**src/rtl/counter_sched_pkg.sv**
```systemverilog
// Shared types and constants for the counter_sched sequencer.
package counter_sched_pkg;

  localparam int unsigned DEFAULT_WIDTH = 3;

  // Requester indices
  localparam int unsigned REQ0 = 0;
  localparam int unsigned REQ1 = 1;

  typedef enum logic [1:0] {
    IDLE = 2'd0,
    LOAD = 2'd1,
    RUN  = 2'd2,
    FIN  = 2'd3
  } state_e;

  // One-hot grant vector for a requester index
  function automatic logic [1:0] req_onehot(input logic idx);
    return idx ? (2'b01 << REQ1) : (2'b01 << REQ0);
  endfunction

endpackage

```
**src/rtl/counter_sched_if.sv**
```systemverilog
// Request/grant bundle between the requesters and counter_sched.
interface counter_sched_if
  import counter_sched_pkg::*;
#(
  parameter int unsigned WIDTH = DEFAULT_WIDTH
) ();

  logic [1:0]       req;
  logic [WIDTH-1:0] len0;
  logic [WIDTH-1:0] len1;
  logic [1:0]       grant;
  logic             busy;
  logic [WIDTH-1:0] cnt;
  logic             done;
  logic             abort;

  // Requester side
  modport master (
    output req, len0, len1,
    input  grant, busy, cnt, done, abort
  );

  // Sequencer side
  modport slave (
    input  req, len0, len1,
    output grant, busy, cnt, done, abort
  );

endinterface

```
**src/rtl/sat_counter.sv**
```systemverilog
// Up-counter with synchronous clear that sticks at all-ones instead of wrapping.
module sat_counter #(
  parameter int unsigned WIDTH = 3
) (
  input  logic             clk,
  input  logic             clear_n,
  input  logic             sclr,
  input  logic             en,
  output logic [WIDTH-1:0] q
);

  localparam logic [WIDTH-1:0] MaxVal = '1;

  logic [WIDTH-1:0] r_q;

  // Count register: sync clear wins over enable, hold at saturation
  always_ff @(posedge clk or negedge clear_n) begin
    if (!clear_n) begin
      r_q <= '0;
    end else if (sclr) begin
      r_q <= '0;
    end else if (en && (r_q != MaxVal)) begin
      r_q <= r_q + 1'b1;
    end
  end

  assign q = r_q;

endmodule

```
**src/rtl/counter_sched.sv**
```systemverilog
// Round-robin sequencer that lends one saturating counter to two requesters
// for a window of len+1 counting cycles, then pulses done (or abort).
module counter_sched
  import counter_sched_pkg::*;
#(
  parameter int unsigned WIDTH = DEFAULT_WIDTH,
  parameter int unsigned NREQ  = 2
) (
  input  logic              clk,
  input  logic              clear_n,
  counter_sched_if.slave    bus
);

  state_e           r_state, w_state_next;
  logic [1:0]       r_grant, w_grant_next;
  logic             r_busy, w_busy_next;
  logic             r_done, w_done_next;
  logic             r_abort, w_abort_next;
  logic [WIDTH-1:0] r_len, w_len_next;
  logic             r_rr, w_rr_next;
  logic             r_winner, w_winner_next;

  logic [NREQ-1:0]  w_req;
  logic             w_pick;
  logic             w_req_win;
  logic             w_sclr;
  logic             w_en;
  logic [WIDTH-1:0] w_cnt;

  assign w_req     = bus.req;
  // Preferred requester wins if asking, otherwise the other one
  assign w_pick    = w_req[r_rr] ? r_rr : ~r_rr;
  assign w_req_win = w_req[r_winner];

  sat_counter #(
    .WIDTH (WIDTH)
  ) u_sat_counter (
    .clk     (clk),
    .clear_n (clear_n),
    .sclr    (w_sclr),
    .en      (w_en),
    .q       (w_cnt)
  );

  // State and registered outputs
  always_ff @(posedge clk or negedge clear_n) begin
    if (!clear_n) begin
      r_state  <= IDLE;
      r_grant  <= 2'b00;
      r_busy   <= 1'b0;
      r_done   <= 1'b0;
      r_abort  <= 1'b0;
      r_len    <= '0;
      r_rr     <= 1'b0;
      r_winner <= 1'b0;
    end else begin
      r_state  <= w_state_next;
      r_grant  <= w_grant_next;
      r_busy   <= w_busy_next;
      r_done   <= w_done_next;
      r_abort  <= w_abort_next;
      r_len    <= w_len_next;
      r_rr     <= w_rr_next;
      r_winner <= w_winner_next;
    end
  end

  // Next-state, arbitration and counter control
  always_comb begin
    w_state_next  = r_state;
    w_grant_next  = r_grant;
    w_busy_next   = r_busy;
    w_done_next   = 1'b0;
    w_abort_next  = 1'b0;
    w_len_next    = r_len;
    w_rr_next     = r_rr;
    w_winner_next = r_winner;
    w_sclr        = 1'b0;
    w_en          = 1'b0;

    case (r_state)
      IDLE: begin
        if (|w_req) begin
          w_state_next  = LOAD;
          w_winner_next = w_pick;
          w_grant_next  = req_onehot(w_pick);
          w_len_next    = w_pick ? bus.len1 : bus.len0;
          w_busy_next   = 1'b1;
        end
      end
      LOAD: begin
        w_sclr = 1'b1;
        if (!w_req_win) begin
          w_state_next = FIN;
          w_abort_next = 1'b1;
          w_grant_next = 2'b00;
          w_busy_next  = 1'b0;
        end else begin
          w_state_next = RUN;
        end
      end
      RUN: begin
        // Abort outranks completion; counter freezes on the exit cycle
        if (!w_req_win) begin
          w_state_next = FIN;
          w_abort_next = 1'b1;
          w_grant_next = 2'b00;
          w_busy_next  = 1'b0;
        end else if (w_cnt == r_len) begin
          w_state_next = FIN;
          w_done_next  = 1'b1;
          w_grant_next = 2'b00;
          w_busy_next  = 1'b0;
        end else begin
          w_en = 1'b1;
        end
      end
      FIN: begin
        w_rr_next    = ~r_winner;
        w_state_next = IDLE;
      end
      default: begin
        w_state_next = IDLE;
      end
    endcase
  end

  assign bus.grant = r_grant;
  assign bus.busy  = r_busy;
  assign bus.cnt   = w_cnt;
  assign bus.done  = r_done;
  assign bus.abort = r_abort;

endmodule

```
**src/flat_wrapper.sv**
```systemverilog
// flat-port wrapper written by rule: the top's interface ports become plain ports
module counter_sched_flat import counter_sched_pkg::*;
#(
  parameter int unsigned WIDTH = DEFAULT_WIDTH,
  parameter int unsigned NREQ  = 2
)
  (clk, clear_n, bus_req, bus_len0, bus_len1, bus_grant, bus_busy, bus_cnt, bus_done, bus_abort);
  counter_sched_if #(.WIDTH(WIDTH)) bus_i ();
  input  logic clk;
  input  logic clear_n;
  input wire logic [$bits(bus_i.req)-1:0] bus_req;
  input wire logic [$bits(bus_i.len0)-1:0] bus_len0;
  input wire logic [$bits(bus_i.len1)-1:0] bus_len1;
  output wire logic [$bits(bus_i.grant)-1:0] bus_grant;
  output wire logic [$bits(bus_i.busy)-1:0] bus_busy;
  output wire logic [$bits(bus_i.cnt)-1:0] bus_cnt;
  output wire logic [$bits(bus_i.done)-1:0] bus_done;
  output wire logic [$bits(bus_i.abort)-1:0] bus_abort;
  assign bus_i.req = bus_req;
  assign bus_i.len0 = bus_len0;
  assign bus_i.len1 = bus_len1;
  assign bus_grant = bus_i.grant;
  assign bus_busy = bus_i.busy;
  assign bus_cnt = bus_i.cnt;
  assign bus_done = bus_i.done;
  assign bus_abort = bus_i.abort;
  counter_sched #(.WIDTH(WIDTH), .NREQ(NREQ)) u_core (.clk(clk), .clear_n(clear_n), .bus(bus_i));
endmodule
```
**config.mk**
```make
export PLATFORM = ihp-sg13g2
export DESIGN_NAME = counter_sched_flat
export DESIGN_NICKNAME = d
export VERILOG_FILES = /design/src/rtl/counter_sched_pkg.sv /design/src/rtl/counter_sched_if.sv /design/src/rtl/sat_counter.sv /design/src/rtl/counter_sched.sv /design/src/flat_wrapper.sv
export SDC_FILE = /design/constraint.sdc
export NUM_CORES = 1
export LEC_CHECK = 0
export BUFFER_PORTS_ARGS = -buffer_cell sg13g2_buf_4
export CORE_AREA = 22 22 85 88
export CTS_BUF_LIST = sg13g2_buf_8
export CTS_CLUSTER_SIZE = 8
export DETAILED_ROUTE_END_ITERATION = 10
export DIE_AREA = 0 0 107 110
export PLACE_DENSITY = 0.56
export SETUP_SLACK_MARGIN = 0.2
export SLEW_MARGIN = 5
export SYNTH_ARGS = -nofsm -noshare
export SYNTH_HDL_FRONTEND = slang
export SYNTH_SLANG_ARGS = --single-unit
```
**constraint.sdc**
```tcl
create_clock -name clk -period 1.25 [get_ports clk]
set_input_delay 0.0625 -clock clk [delete_from_list [all_inputs] [get_ports clk]]
set_output_delay 0.0625 -clock clk [all_outputs]
set_load 0.005 [all_outputs]
```
==> results, run 1 <==
- The flow ran to the end, and the final reports show no timing, DRC or antenna violations.
- In this run, synthesis produced a sequential element count of 15.
- The detailed router finished its first iteration with 33 violations.
- The Metal4 capacity usage during global routing is 0.
- The arrival time of data at the critical path endpoint is 980 ps.
- The most congested layer reported by global routing is Metal2.
- The slowest stage of the critical path is the sg13g2_mux2_2 cell.
- At the end of the flow the core is filled with cells to 0.424.
- The buffer levels on the longest clock path is 2.
- Of the cells placed in the final design, the portion with a size suffix greater than 1 is 0.268.
- By startpoint and endpoint, the worst setup path is classified as register to register.
- The number of buffers created by CTS is 5.
- The number of failing setup endpoints in the final timing report is 0.
- The clock transition at the registers of the reported paths is 20 ps.
- The number of hold-repair buffers added at the cts stage is 0.
- The netlist uses 17 different library cells.
- STA classifies the critical path startpoint as a register.
- The clock root buffer is sg13g2_buf_8.
- Broken down by cell family, the worst path's largest delay share belongs to multiplexers.
- The reported leakage power is 157 nW.
- In the final timing run, aggregate negative setup slack is 0 ps.
- The number of antenna violations at the first check in global routing is 0.
- The via total after detailed routing is 554.
- For the final database, setup skew stands at 1.24 ps.
- For this run, global-route usage on Metal3 was measured as 0.0522.
- Max-cap violations in this run came to 0.
- From left edge to right edge, the die measures 107 um.
- The clock sink total is 15.
- The number of cell rows is 17.
- The total DRC errors in the routed layout is 0.
- The via count of the first global-routing pass came to 595.
- The top-level I/O count is 18.
- STA classifies the critical path endpoint as a register.
- The final weighted congestion of routability-driven global placement is 0.495.
- The number of nets in the synthesized netlist is 80.
- During tapcell insertion the tool placed 0 well taps.
- The maximum resistive drop on vdd is 7.02 mV.
- The max-fanout violation count is 0.
- The synthesis warning total is 1.
- The sum of routed wire length over all layers is 2290 um.
- Dividing total power by cell area gives a power density of 1160 nW/um2.
- The routed design could run at a clock period as short as 963 ps.
- The largest single stage delay on the critical path is 230 ps.
- The sequential share of the synthesized area is 0.562.
- The final net count is 108.
- At the worst endpoint, the required time is 1270 ps.
- The number of fill cells in the layout is 248.
- In the finished design, the share of the clock period the worst path needs comes to 0.770.
- Once detailed placement completed, the half-perimeter wirelength came to 1750 um.
- The instance count of the mapped netlist is 70.
- In this run the worst hold path is classified as primary input to register.
- The initial utilization of the core area, before any placement, comes to 0.324.
- The count of buffer and inverter cells on the critical path is 1.
- The total count of max-transition violations in the final report came to 0.
- The number of port buffers is 17.
- Each instance of the synthesized netlist takes up on average 18.7 um2.
- The actual transition at the worst max-transition pin is 237 ps.
- In the final layout, the multi-input gates occupy 553 um2.
- The summed instance area of the synthesized netlist is 1310 um2.
- The area added between synthesis and finish is 31.1%.
- Across all hold checks on the routed design, the worst slack comes to 130 ps.
- The area taken by flip-flops and latches is 738 um2.
- The repair_antennas step left the layout with diodes totalling 0.
- The all-layer global routing usage is 0.0301.
- The first detailed-routing pass took 3 iterations.
- At the later pin of the worst-skew pair, clock insertion delay measures 130 ps.
- The H-tree was split into 2 levels.
- Measured against its own limit, the worst slew margin works out to 0.906.
- The via density per instance is 5.71.
- Entering global routing, the biggest net connects 9 pins.
- In this run the vertical extent of the chip is 110 um.
- Walking the worst path, the cells encountered are mux2_2 > and2_1 > a221oi_1 > buf_2 > o21ai_1.
- In the global route stage, Metal2 resource usage came out at 0.0699.
- Global routing finished with a remaining overflow of 0.
- Dividing the detail-routed wire length by the instance count gives 23.6 um.
- The peak fanout along the critical path is 7.
- The count of final hold-check violations came to 0.
- Setup repair after global routing left no endpoint under its margin.
- The die footprint is 11,800 um2.
- The first-pass GRT wire length is 3620 um.
- The top achievable clock speed is 1.04 GHz.
- The core region area is 4040 um2.
- The CTS tree is done.
- In this run the remaining antenna-violating nets after routing total 0.
-- worst paths after layout --
path	from	to	slack, ps	cells after the start
max	u_core.r_winner	u_core.bus.grant[0]	290	5
min	bus_req[1]	u_core.bus.grant[1]	130	3
max reg2reg	u_core.r_winner	u_core.bus.grant[0]	290	5
min reg2reg	u_core.bus.grant[1]	u_core.bus.grant[1]	300	2
max in group asynchronous	clear_n	u_core.u_sat_counter.q[1]	810	2
min in group asynchronous	clear_n	u_core.bus.grant[0]	140	1
-- final cells by class --
class                   instances  area share
clock buffers                   5      0.0688
clock inverters                 1     0.00317
inverters                       4      0.0127
multi-input cells              51       0.323
flip-flops and latches         15       0.431
repair buffers                 21       0.162
-- worst register-to-register path, delay by kind of cell (launching register included) --
kind	cells	stage delay (ps)
AOI/OAI and AO/OA	2	200
muxes	1	230
buffers and inverters	1	120
DFF	1	200
and+or+nand+nor	1	90
-- per-layer routing --
layer | routed length (um) | part of all wire | vias to the layer above
Metal1 | - | - | 309
Metal2 | 1130 | 0.49 | 238
Metal3 | 1140 | 0.50 | 7
Metal4 | 26 | 0.011 | 0
Metal5 | 0 | 0 | -
-- where the power goes --
| group | internal, W | switching [W] |
|---|---|---|
| combinational | 0.000305 | 0.000218 |
| sequential | 0.000925 | 0.000104 |
| clock | 0.000296 | 0.000134 |
| total | 0.00153 | 0.000456 |
-- flip-flops by register name, summed over array words and instances, names as in the netlist --
name	flops
u_core.r_winner	1
u_core.r_len	3
u_core.r_state	2
u_core.u_sat_counter.q	3
u_core.bus.busy	1
u_core.bus.done	1
u_core.r_rr	1
u_core.bus.abort	1
u_core.bus.grant	2
-- through the flow --
step	total power, W	area (um2)	std cells	worst slack (ps)
after floorplan	0.00133	1310	70	347
after global placement	0.00153	1560	88	214
after detailed placement	0.00153	1560	88	169
after CTS	0.00199	1700	96	271
after global routing	0.00209	1710	97	211
final	0.00198	1710	97	287
-- synthesized netlist by cell type --
cell	n	share of area
sg13g2_nor2_1	4	0.022
sg13g2_nor2b_1	5	0.035
sg13g2_inv_1	4	0.017
sg13g2_and3_1	1	0.0097
sg13g2_nand3_1	1	0.0069
sg13g2_xnor2_1	3	0.033
sg13g2_nand2_1	8	0.044
sg13g2_and2_1	5	0.035
sg13g2_nor3_1	1	0.0069
sg13g2_mux2_1	7	0.097
sg13g2_a21o_1	2	0.019
sg13g2_nand2b_1	2	0.014
sg13g2_o21ai_1	3	0.021
sg13g2_a21oi_1	5	0.035
sg13g2_nand3b_1	1	0.0097
sg13g2_dfrbpq_1	15	0.56
sg13g2_a221oi_1	3	0.033
-- logic make-up (layout without fill, tap and decap cells) --
group / Yosys count / after routing / share of synthesized area
AO/OA/AOI/OAI: 13 / 13 / 0.108
XOR/XNOR: 3 / 3 / 0.0333
buffers and inverters: 4 / 31 / 0.0166
flip-flops: 15 / 15 / 0.562
multiplexers: 7 / 7 / 0.0971
AND/OR/NAND/NOR: 28 / 28 / 0.183
-- cells in the final DEF (no fill, tap or decap) --
| master | synthesis | final |
|---|---|---|
| sg13g2_inv_1 | 4 | 5 |
| sg13g2_xnor2_1 | 3 | 3 |
| sg13g2_buf_2 | 0 | 1 |
| sg13g2_nand2b_1 | 2 | 2 |
| sg13g2_buf_4 | 0 | 17 |
| sg13g2_nor3_1 | 1 | 1 |
| sg13g2_buf_8 | 0 | 5 |
| sg13g2_nand2_1 | 8 | 8 |
| sg13g2_a221oi_1 | 3 | 3 |
| sg13g2_nor2b_1 | 5 | 5 |
| sg13g2_nand3b_1 | 1 | 1 |
| sg13g2_mux2_2 | 0 | 1 |
| sg13g2_o21ai_1 | 3 | 3 |
| sg13g2_nor2_1 | 4 | 4 |
| sg13g2_mux2_1 | 7 | 6 |
| sg13g2_and3_1 | 1 | 1 |
| sg13g2_dfrbpq_2 | 0 | 2 |
| sg13g2_dfrbpq_1 | 15 | 13 |
| sg13g2_a21o_1 | 2 | 2 |
| sg13g2_buf_1 | 0 | 3 |
| sg13g2_nand3_1 | 1 | 1 |
| sg13g2_and2_1 | 5 | 5 |
| sg13g2_a21oi_1 | 5 | 5 |
-- what timing repair did --
action | 4_1_cts | 5_1_grt
resized for setup | 0 | 3
setup endpoints to repair | 2 | 2
setup buffers | 2 | 1
pin swaps | 2 | 2
Note: power is estimated with default switching activity, not from simulation.
==> inputs of run 2 (changes only) <==
- ABC_AREA: default -> 1
- PLACE_DENSITY: 0.56 -> 0.58
- clock period: 1.25 -> 0.8 ns (I/O delays scaled with it)
==> run 2 against run 1 <==
  * The flow now finishes with violations (negative setup slack)
  * Core utilization increased by 6.2 points
  * Non-clock buffer count grew 17
  * Design area rose by 15%
  * Hold slack worse by 57 ps
  * Clock power rose by 55%
  * Sequential cell count unchanged
  * Critical path type unchanged
  * Setup slack worse by 310 ps
  * Maximum frequency increased by 17%
  * Total power grew 78%
  * Via count increased by 17%
==> results, run 2 <==
- The total power was 0.00353 W (was 0.00198 W).
- The type of the tightest min-delay check is primary input to register (unchanged).
- The starting density of the core is 0.321 (was 0.324).
- The half-perimeter wire length after detailed placement came to 1820 um (was 1750 um).
- The required time of the critical path is 820 ps (was 1270 ps).
- The type of element launching the critical path is a register (unchanged).
- The top-level I/O count was 18 (unchanged).
- Top cell types by occurrence after synthesis: sg13g2_nand2_1, sg13g2_dfrbpq_1, sg13g2_inv_1, sg13g2_a21oi_1 (was sg13g2_dfrbpq_1, sg13g2_nand2_1, sg13g2_mux2_1).
- The overflow left after global routing is 0 (unchanged).
- The summed instance area of the synthesized netlist is 1300 um2 (was 1310 um2).
- The clock sink total is 15 (unchanged).
- The antenna diode count is 0 (unchanged).
- The share of the cycle needed by the critical path after routing is 1.03 (was 0.770).
- The average size of a mapped cell is 16.0 um2 (was 18.7 um2).
- The area fraction of the dominant cell type after synthesis came to 0.566 (was 0.562).
- The die footprint came to 11,800 um2 (unchanged).
- The number of iterations in the first detailed-routing pass is 4 (was 3).
- The final cell count without fillers is 125 (was 97).
- The final weighted congestion of routability-driven global placement is 0.482 (was 0.495).
- The total count of max-transition violations in the final report was 0 (unchanged).
- RSZ-0062 raised after global routing: true (was false).
- The instance count of the mapped netlist is 81 (was 70).
- Commonest non-fill, non-tap cells in the layout: sg13g2_buf_4, sg13g2_buf_1, sg13g2_nand2_2 (was sg13g2_buf_4, sg13g2_dfrbpq_1, sg13g2_nand2_1).
- The reported leakage power was 144 nW (was 157 nW).
- The antenna violation net count after detailed routing is 0 (unchanged).
- The minimum setup slack in the final design is -25.7 ps (was 287 ps).
- The actual transition at the worst max-transition pin is 156 ps (was 237 ps).
- The flip-flop cell with the highest count after synthesis is sg13g2_dfrbpq_1 (unchanged).
- The net count after synthesis came to 91 (was 80).
- The chip height came to 110 um (unchanged).
- The via count of the first global-routing pass is 674 (was 595).
- The CTS tree is done (unchanged).
- The most frequent standard cell in the layout excluding fill and tap cells is sg13g2_buf_4 (unchanged).
- Leading post-synthesis cells by cell area: sg13g2_dfrbpq_1, sg13g2_nand2_1, sg13g2_inv_1 (was sg13g2_dfrbpq_1, sg13g2_mux2_1, sg13g2_nand2_1).
- The sum of routed wire length over all layers is 2510 um (was 2290 um).
- The final standard cell utilization of the core came to 0.487 (was 0.424).
- The max-capacitance violation count is 0 (unchanged).
- The clock network latency to the later pin of the worst-skew pair was 130 ps (about the same).
- The shortest clock period the worst path allows after layout is 826 ps (was 963 ps).
- The cell total after placement is 114 (was 88).
- The number of antenna violations at the first check in global routing is 0 (unchanged).
- The number of buffers created by CTS is 5 (unchanged).
- The count of routing violations after the opening detailed-route iteration is 24 (was 33).
- The max-fanout violation count came to 0 (unchanged).
- The share of layout cells above drive strength 1 is 0.488 (was 0.268).
- The relative max-transition margin is 0.938 (was 0.906).
- The number of port buffers is 17 (unchanged).
- Status: finished, violations left (was completed).
- The synthesis warning total is 1 (unchanged).
- The number of failing setup endpoints in the final timing report is 3 (was 0).
- The via total after detailed routing was 647 (was 554).
- The minimum setup slack after placement is -15.6 ps (was 169 ps).
- The clock root buffer is sg13g2_buf_8 (unchanged).
- The well-tap cell count was 0 (unchanged).
- The peak fanout along the critical path was 4 (was 7).
- The post-route standard cell area excluding fillers is 1970 um2 (was 1710 um2).
- The placement-stage cell area came to 1680 um2 (was 1560 um2).
- The wire length per cell after detailed routing is 20.1 um (was 23.6 um).
- The critical setup path kind is register to register (unchanged).
- The all-layer global routing usage is 0.0329 (was 0.0301).
- The via density per instance is 5.18 (was 5.71).
- The first-pass GRT wire length came to 4040 um (was 3620 um).
- The setup clock skew after layout came to 1.48 ps (was 1.24 ps).
- The cell type with the largest total area after synthesis is sg13g2_dfrbpq_1 (unchanged).
- The clock transition at the registers of the reported paths was 20 ps (about the same).
- The synthesized flop and latch total was 15 (unchanged).
- The die width was 107 um (unchanged).
- The top achievable clock speed was 1.21 GHz (was 1.04 GHz).
- The unique cell type count in the Yosys netlist is 19 (was 17).
- The most frequent cell after synthesis is sg13g2_nand2_1 (was sg13g2_dfrbpq_1).
- The final net count is 136 (was 108).
- The number of cell rows is 17 (unchanged).
- The number of H-tree levels is 2 (unchanged).
- The area added between synthesis and finish is 51.6% (was 31.1%).
- The total power divided by cell area is 1790 nW/um2 (was 1160 nW/um2).
- The final reports fail on negative setup slack.
- The capturing element type of the critical path is a register (unchanged).
- The total DRC errors in the routed layout came to 0 (unchanged).
- The pin count of the biggest net entering global routing is 9 (unchanged).
- The core region area is 4040 um2 (unchanged).
- The buffer levels on the longest clock path is 2 (unchanged).
- The arrival time of data at the critical path endpoint is 840 ps (was 980 ps).
- The count of final hold-check violations is 0 (unchanged).
- The number of hold-repair buffers added at the cts stage is 0 (unchanged).
- The sequential share of the synthesized area is 0.566 (was 0.562).
- The maximum resistive drop on vdd is 9.29 mV (was 7.02 mV).
[run 2: changes by cell type after synthesis, sizes merged, moves of 2 or more]
cell    delta
nand3      +3
inv        +7
nand2     +13
a21oi      +2
a22oi      +3
mux2       -7
nor2b      -3
a21o       -2
and2       -5
a221oi     -3
[run 2: logic make-up after synthesis]
kind of cell,synth area share
flip-flops,0.566
XOR/XNOR,0.0448
AO/OA/AOI/OAI,0.106
AND/OR/NAND/NOR,0.235
buffers and inverters,0.0476
[run 2: metrics by stage]
stage                     setup TNS [ps]  hold slack [ps]
after floorplan                        0              137
after global placement                 0              205
after detailed placement           -25.5              206
after CTS                         -0.395             61.9
after global routing                -531             73.1
final                              -53.7             73.4
[run 2: worst max-delay path, cell delays in order, from the launching register on]
cell	delay (ps)
sg13g2_dfrbpq_2	190
sg13g2_xnor2_1	90
sg13g2_nand3_1	160
sg13g2_nand2_2	70
sg13g2_nand2b_2	100
sg13g2_nand2_2	50
sg13g2_nand2_2	50
[run 2: layer usage]
layer	GRT usage	up-vias	routed length, um
Metal3	0.0551	16	1120
Metal5	0	-	0
Metal2	0.0788	268	1320
Metal4	0	0	78
Metal1	-	363	-
[run 2: power by group]
group / internal [W] / switching [W]
Clock: 0.000462 / 0.000203
Sequential: 0.00147 / 0.000136
Combinational: 0.000661 / 0.000591
[run 2: cell type report]
| type | count | area, um2 |
|---|---|---|
| clock inverters | 1 | 5.44 |
| multi-input cells | 55 | 573 |
| repair buffers | 38 | 446 |
| clock buffers | 5 | 118 |
| flip-flops and latches | 15 | 749 |
| inverters | 11 | 74.4 |
| fillers | 247 | 2070 |
[run 2: path summary, 6_finish.rpt]
path | start | end | slack [ps] | cells past startpoint
min reg2reg | u_core.bus.busy | u_core.bus.busy | 290 | 2
min | bus_len0[0] | u_core.r_len[0] | 70 | 3
max reg2reg | u_core.u_sat_counter.q[1] | u_core.bus.grant[1] | -30 | 6
min in group asynchronous | clear_n | u_core.bus.grant[1] | 90 | 1
max | u_core.u_sat_counter.q[1] | u_core.bus.grant[1] | -30 | 6
max in group asynchronous | clear_n | u_core.bus.done | 510 | 2
[run 2: what timing repair did]
item | in CTS | in global routing
setup buffers | 5 | 0
gates resized for setup | 21 | 13
endpoints found under the setup margin | 15 | 16
pin swaps | 7 | 7
==> inputs of run 3 (changes only) <==
- PLACE_DENSITY: 0.58 -> 0.56
- clock period: 0.8 -> 1 ns (I/O delays scaled with it)
==> run 3 against run 2 <==
  * Clock skew is 0.51 ps lower
  * Cell count is 6.4% lower
  * Sequential share of layout area is 2.8 points higher
  * Die area stayed put
  * Core utilization is 3.2 points lower
  * Setup slack better by 210 ps
  * Largest cell class unchanged
  * Critical path type unchanged
  * Via count is 0.31% lower
  * Sequential power is 19% lower
  * Combinational power is 36% lower
  * Clock power is 18% lower
  * The run now ends clean
  * Non-clock buffer count is 8 lower
  * Clock-buffer cell count stayed put
==> results, run 3 (same netlist as run 2, synthesis figures left out) <==
- The relative contribution of combinational cells to total power was 0.302 (was 0.355).
- The number of iterations in the first detailed-routing pass came to 4 (unchanged).
- The clock root buffer is sg13g2_buf_8 (unchanged).
- The overflow left after global routing came to 0 (unchanged).
- The internal cell power is 0.00196 W (was 0.00260 W).
- The count of buffer and inverter cells on the critical path is 2 (was 0).
- The post-route standard cell area excluding fillers is 1840 um2 (was 1970 um2).
- The reported leakage power is 150 nW (was 144 nW).
- The critical setup path kind was register to register (unchanged).
- The number of cell rows was 17 (unchanged).
- The critical path's most frequent cell is sg13g2_nor2_1 (was sg13g2_nand2_2).
- The required time of the critical path was 1020 ps (was 820 ps).
- The peak per-stage delay on the critical path is 210 ps (was 190 ps).
- The number of port buffers is 17 (unchanged).
- The number of H-tree levels is 2 (unchanged).
- The share of total power consumed by net switching is 0.260 (was 0.264).
- The final weighted congestion of routability-driven global placement is 0.506 (was 0.482).
- The hold path startpoint is bus_len0[1] (was bus_len0[0]).
- Commonest non-fill, non-tap cells in the layout: sg13g2_buf_4, sg13g2_nand2_1, sg13g2_inv_1, sg13g2_buf_1, sg13g2_dfrbpq_2 (was sg13g2_buf_4, sg13g2_buf_1, sg13g2_nand2_2).
- The top achievable clock speed was 1.23 GHz (was 1.21 GHz).
- The number of hold-repair buffers added at the cts stage is 0 (unchanged).
- The antenna diode count came to 0 (unchanged).
- The capturing element type of the critical path is a register (unchanged).
- The hold path endpoint is u_core.r_len[1] (was u_core.r_len[0]).
- The via total after detailed routing is 645 (was 647).
- The total power was 0.00265 W (was 0.00353 W).
- Status: completed (was finished, violations left).
- The Metal4 layer wire length in the routed design is 21 um (was 78 um).
- The count of final hold-check violations is 0 (unchanged).
- The buffer levels on the longest clock path is 2 (unchanged).
- The half-perimeter wire length after detailed placement came to 1760 um (was 1820 um).
- The clock sink total is 15 (unchanged).
- The share of layout cells above drive strength 1 is 0.427 (was 0.488).
- The sequential share of power was 0.494 (was 0.456).
- The sum of routed wire length over all layers was 2540 um (was 2510 um).
- The setup clock skew after layout is 0.972 ps (was 1.48 ps).
- The antenna violation net count after detailed routing is 0 (unchanged).
- The number of antenna violations at the first check in global routing is 0 (unchanged).
- The die footprint came to 11,800 um2 (unchanged).
- The launch point of the worst reg-to-reg path is u_core.r_state[0] (was u_core.u_sat_counter.q[1]).
- The share of the cycle needed by the critical path after routing came to 0.813 (was 1.03).
- The pin count of the biggest net entering global routing is 9 (unchanged).
- The sum of routed wire segments on Metal2 is 1380 um (was 1320 um).
- The relative max-transition margin came to 0.941 (was 0.938).
- The area added between synthesis and finish is 41.7% (was 51.6%).
- The via density per instance is 5.51 (was 5.18).
- The max-fanout violation count is 0 (unchanged).
- The worst flop-to-flop path endpoint is u_core.bus.grant[0] (was u_core.bus.grant[1]).
- The type of the tightest min-delay check is primary input to register (unchanged).
- The top-level I/O count came to 18 (unchanged).
- The actual transition at the worst max-transition pin is 147 ps (was 156 ps).
- The number of buffers created by CTS came to 5 (unchanged).
- The core region area is 4040 um2 (unchanged).
- The type of element launching the critical path is a register (unchanged).
- The final net count is 128 (was 136).
- The critical path's slowest cell is sg13g2_dfrbpq_2 (unchanged).
- The most frequent standard cell in the layout excluding fill and tap cells is sg13g2_buf_4 (unchanged).
- The routed length on Metal3 was 1140 um (was 1120 um).
- The cell type group with the largest total delay on the critical path is simple AND/OR/NAND/NOR gates (unchanged).
- The worst reg-to-reg path cell count is 8 (was 6).
- The well-tap cell count is 0 (unchanged).
- The total negative slack is 0 ps (was -53.7 ps).
- The total DRC errors in the routed layout is 0 (unchanged).
- The shortest clock period the worst path allows after layout is 813 ps (was 826 ps).
- RSZ-0062 raised after global routing: true (unchanged).
- The clock transition at the registers of the reported paths was 20 ps (about the same).
- The via count of the first global-routing pass is 634 (was 674).
- The arrival time of data at the critical path endpoint came to 830 ps (was 840 ps).
- The peak fanout along the critical path came to 4 (unchanged).
- Sequence of cells on the critical path: inv_4 > nor2_2 > inv_1 > nor2_1 > nor2_1 > nand2b_2 > nand2_2 > o21ai_1 (was xnor2_1 > nand3_1 > nand2_2 > nand2b_2 > nand2_2 > nand2_2).
- The cell depth of the worst hold path came to 3 (unchanged).
- The starting density of the core came to 0.321 (unchanged).
- The clock share of power is 0.205 (was 0.189).
- The count of routing violations after the opening detailed-route iteration was 7 (was 24).
- The chip height came to 110 um (unchanged).
- The maximum resistive drop on vdd is 8.31 mV (was 9.29 mV).
- The CTS tree is done (unchanged).
- The first-pass GRT wire length was 4020 um (was 4040 um).
- The die width is 107 um (unchanged).
- The total power divided by cell area was 1440 nW/um2 (was 1790 nW/um2).
- The total count of max-transition violations in the final report came to 0 (unchanged).
- The slack of the worst reg-to-reg path is 190 ps (was -30 ps).
- The max-capacitance violation count came to 0 (unchanged).
- The clock network latency to the later pin of the worst-skew pair is 140 ps (was 130 ps).
- The all-layer global routing usage is 0.0338 (was 0.0329).
- The wire length per cell after detailed routing came to 21.7 um (was 20.1 um).
- The placement-stage cell area is 1580 um2 (was 1680 um2).
- The number of failing setup endpoints in the final timing report is 0 (was 3).
- The net load switching power is 0.000689 W (was 0.000930 W).
## run 3: cell count changes in the layout (fill, tap and decap cells not counted), sizes merged
cell	change
buf	-8
## run 3: worst register-to-register path, stage by stage, from the launching register on
cell             delay, ps
sg13g2_dfrbpq_2        210
sg13g2_inv_4            40
sg13g2_nor2_2           70
sg13g2_inv_1            60
sg13g2_nor2_1           60
sg13g2_nor2_1           40
sg13g2_nand2b_2        130
sg13g2_nand2_2          40
sg13g2_o21ai_1          50
## run 3: cell type report
type | count | area (um2)
clock buffer | 5 | 118
inverter | 11 | 72.6
timing repair buffer | 30 | 354
clock inverter | 1 | 5.44
sequential | 15 | 751
multi-input combinational | 55 | 537
fill | 252 | 2200
## run 3: routing by layer
layer   up-vias  global-route usage  share of wire
Metal5        -                   0              0
Metal4        0                   0         0.0083
Metal3       12              0.0567           0.45
Metal2      286              0.0809           0.54
Metal1      347                   -              -
## run 3: how the worst max path moves through the flow
stage                              start                   endpoint  slack (ps)  cells past startpoint
2_1_floorplan  u_core.u_sat_counter.q[0]        u_core.bus.grant[0]         200                      6
3_3_place_gp           u_core.r_state[1]  u_core.u_sat_counter.q[1]         140                      5
3_5_place_dp   u_core.u_sat_counter.q[2]        u_core.bus.grant[1]         110                      6
4_1_cts                u_core.r_state[0]        u_core.bus.grant[0]         160                      8
5_1_grt                u_core.r_state[0]        u_core.bus.grant[1]         140                      8
6_report               u_core.r_state[0]        u_core.bus.grant[0]         190                      8
## run 3: power by group through the flow
stage | registers (W) | logic, W | clock network (W)
2_1_floorplan | 0.00126 | 0.000401 | 0
3_3_place_gp | 0.00128 | 0.000652 | 0
3_5_place_dp | 0.00128 | 0.000652 | 0
4_1_cts | 0.00127 | 0.000701 | 0.000551
5_1_grt | 0.00133 | 0.000898 | 0.000582
6_report | 0.00131 | 0.000800 | 0.000542
## run 3: timing repair
item                       CTS  global route
pin swaps                    2             7
hold endpoints to repair     0             0
cloned                       0             0
setup buffers                2             7
gates resized for setup      4            18
setup endpoints to repair   10            11
## run 3: metrics by stage
step,instances,util,worst slack (ps),hold WS (ps)
5_1_grt,117,0.455,137,79.4
6_report,117,0.455,187,86.0
4_1_cts,110,0.429,162,79.5
3_3_place_gp,102,0.391,145,227
3_5_place_dp,102,0.391,112,226
2_1_floorplan,81,-,203,147
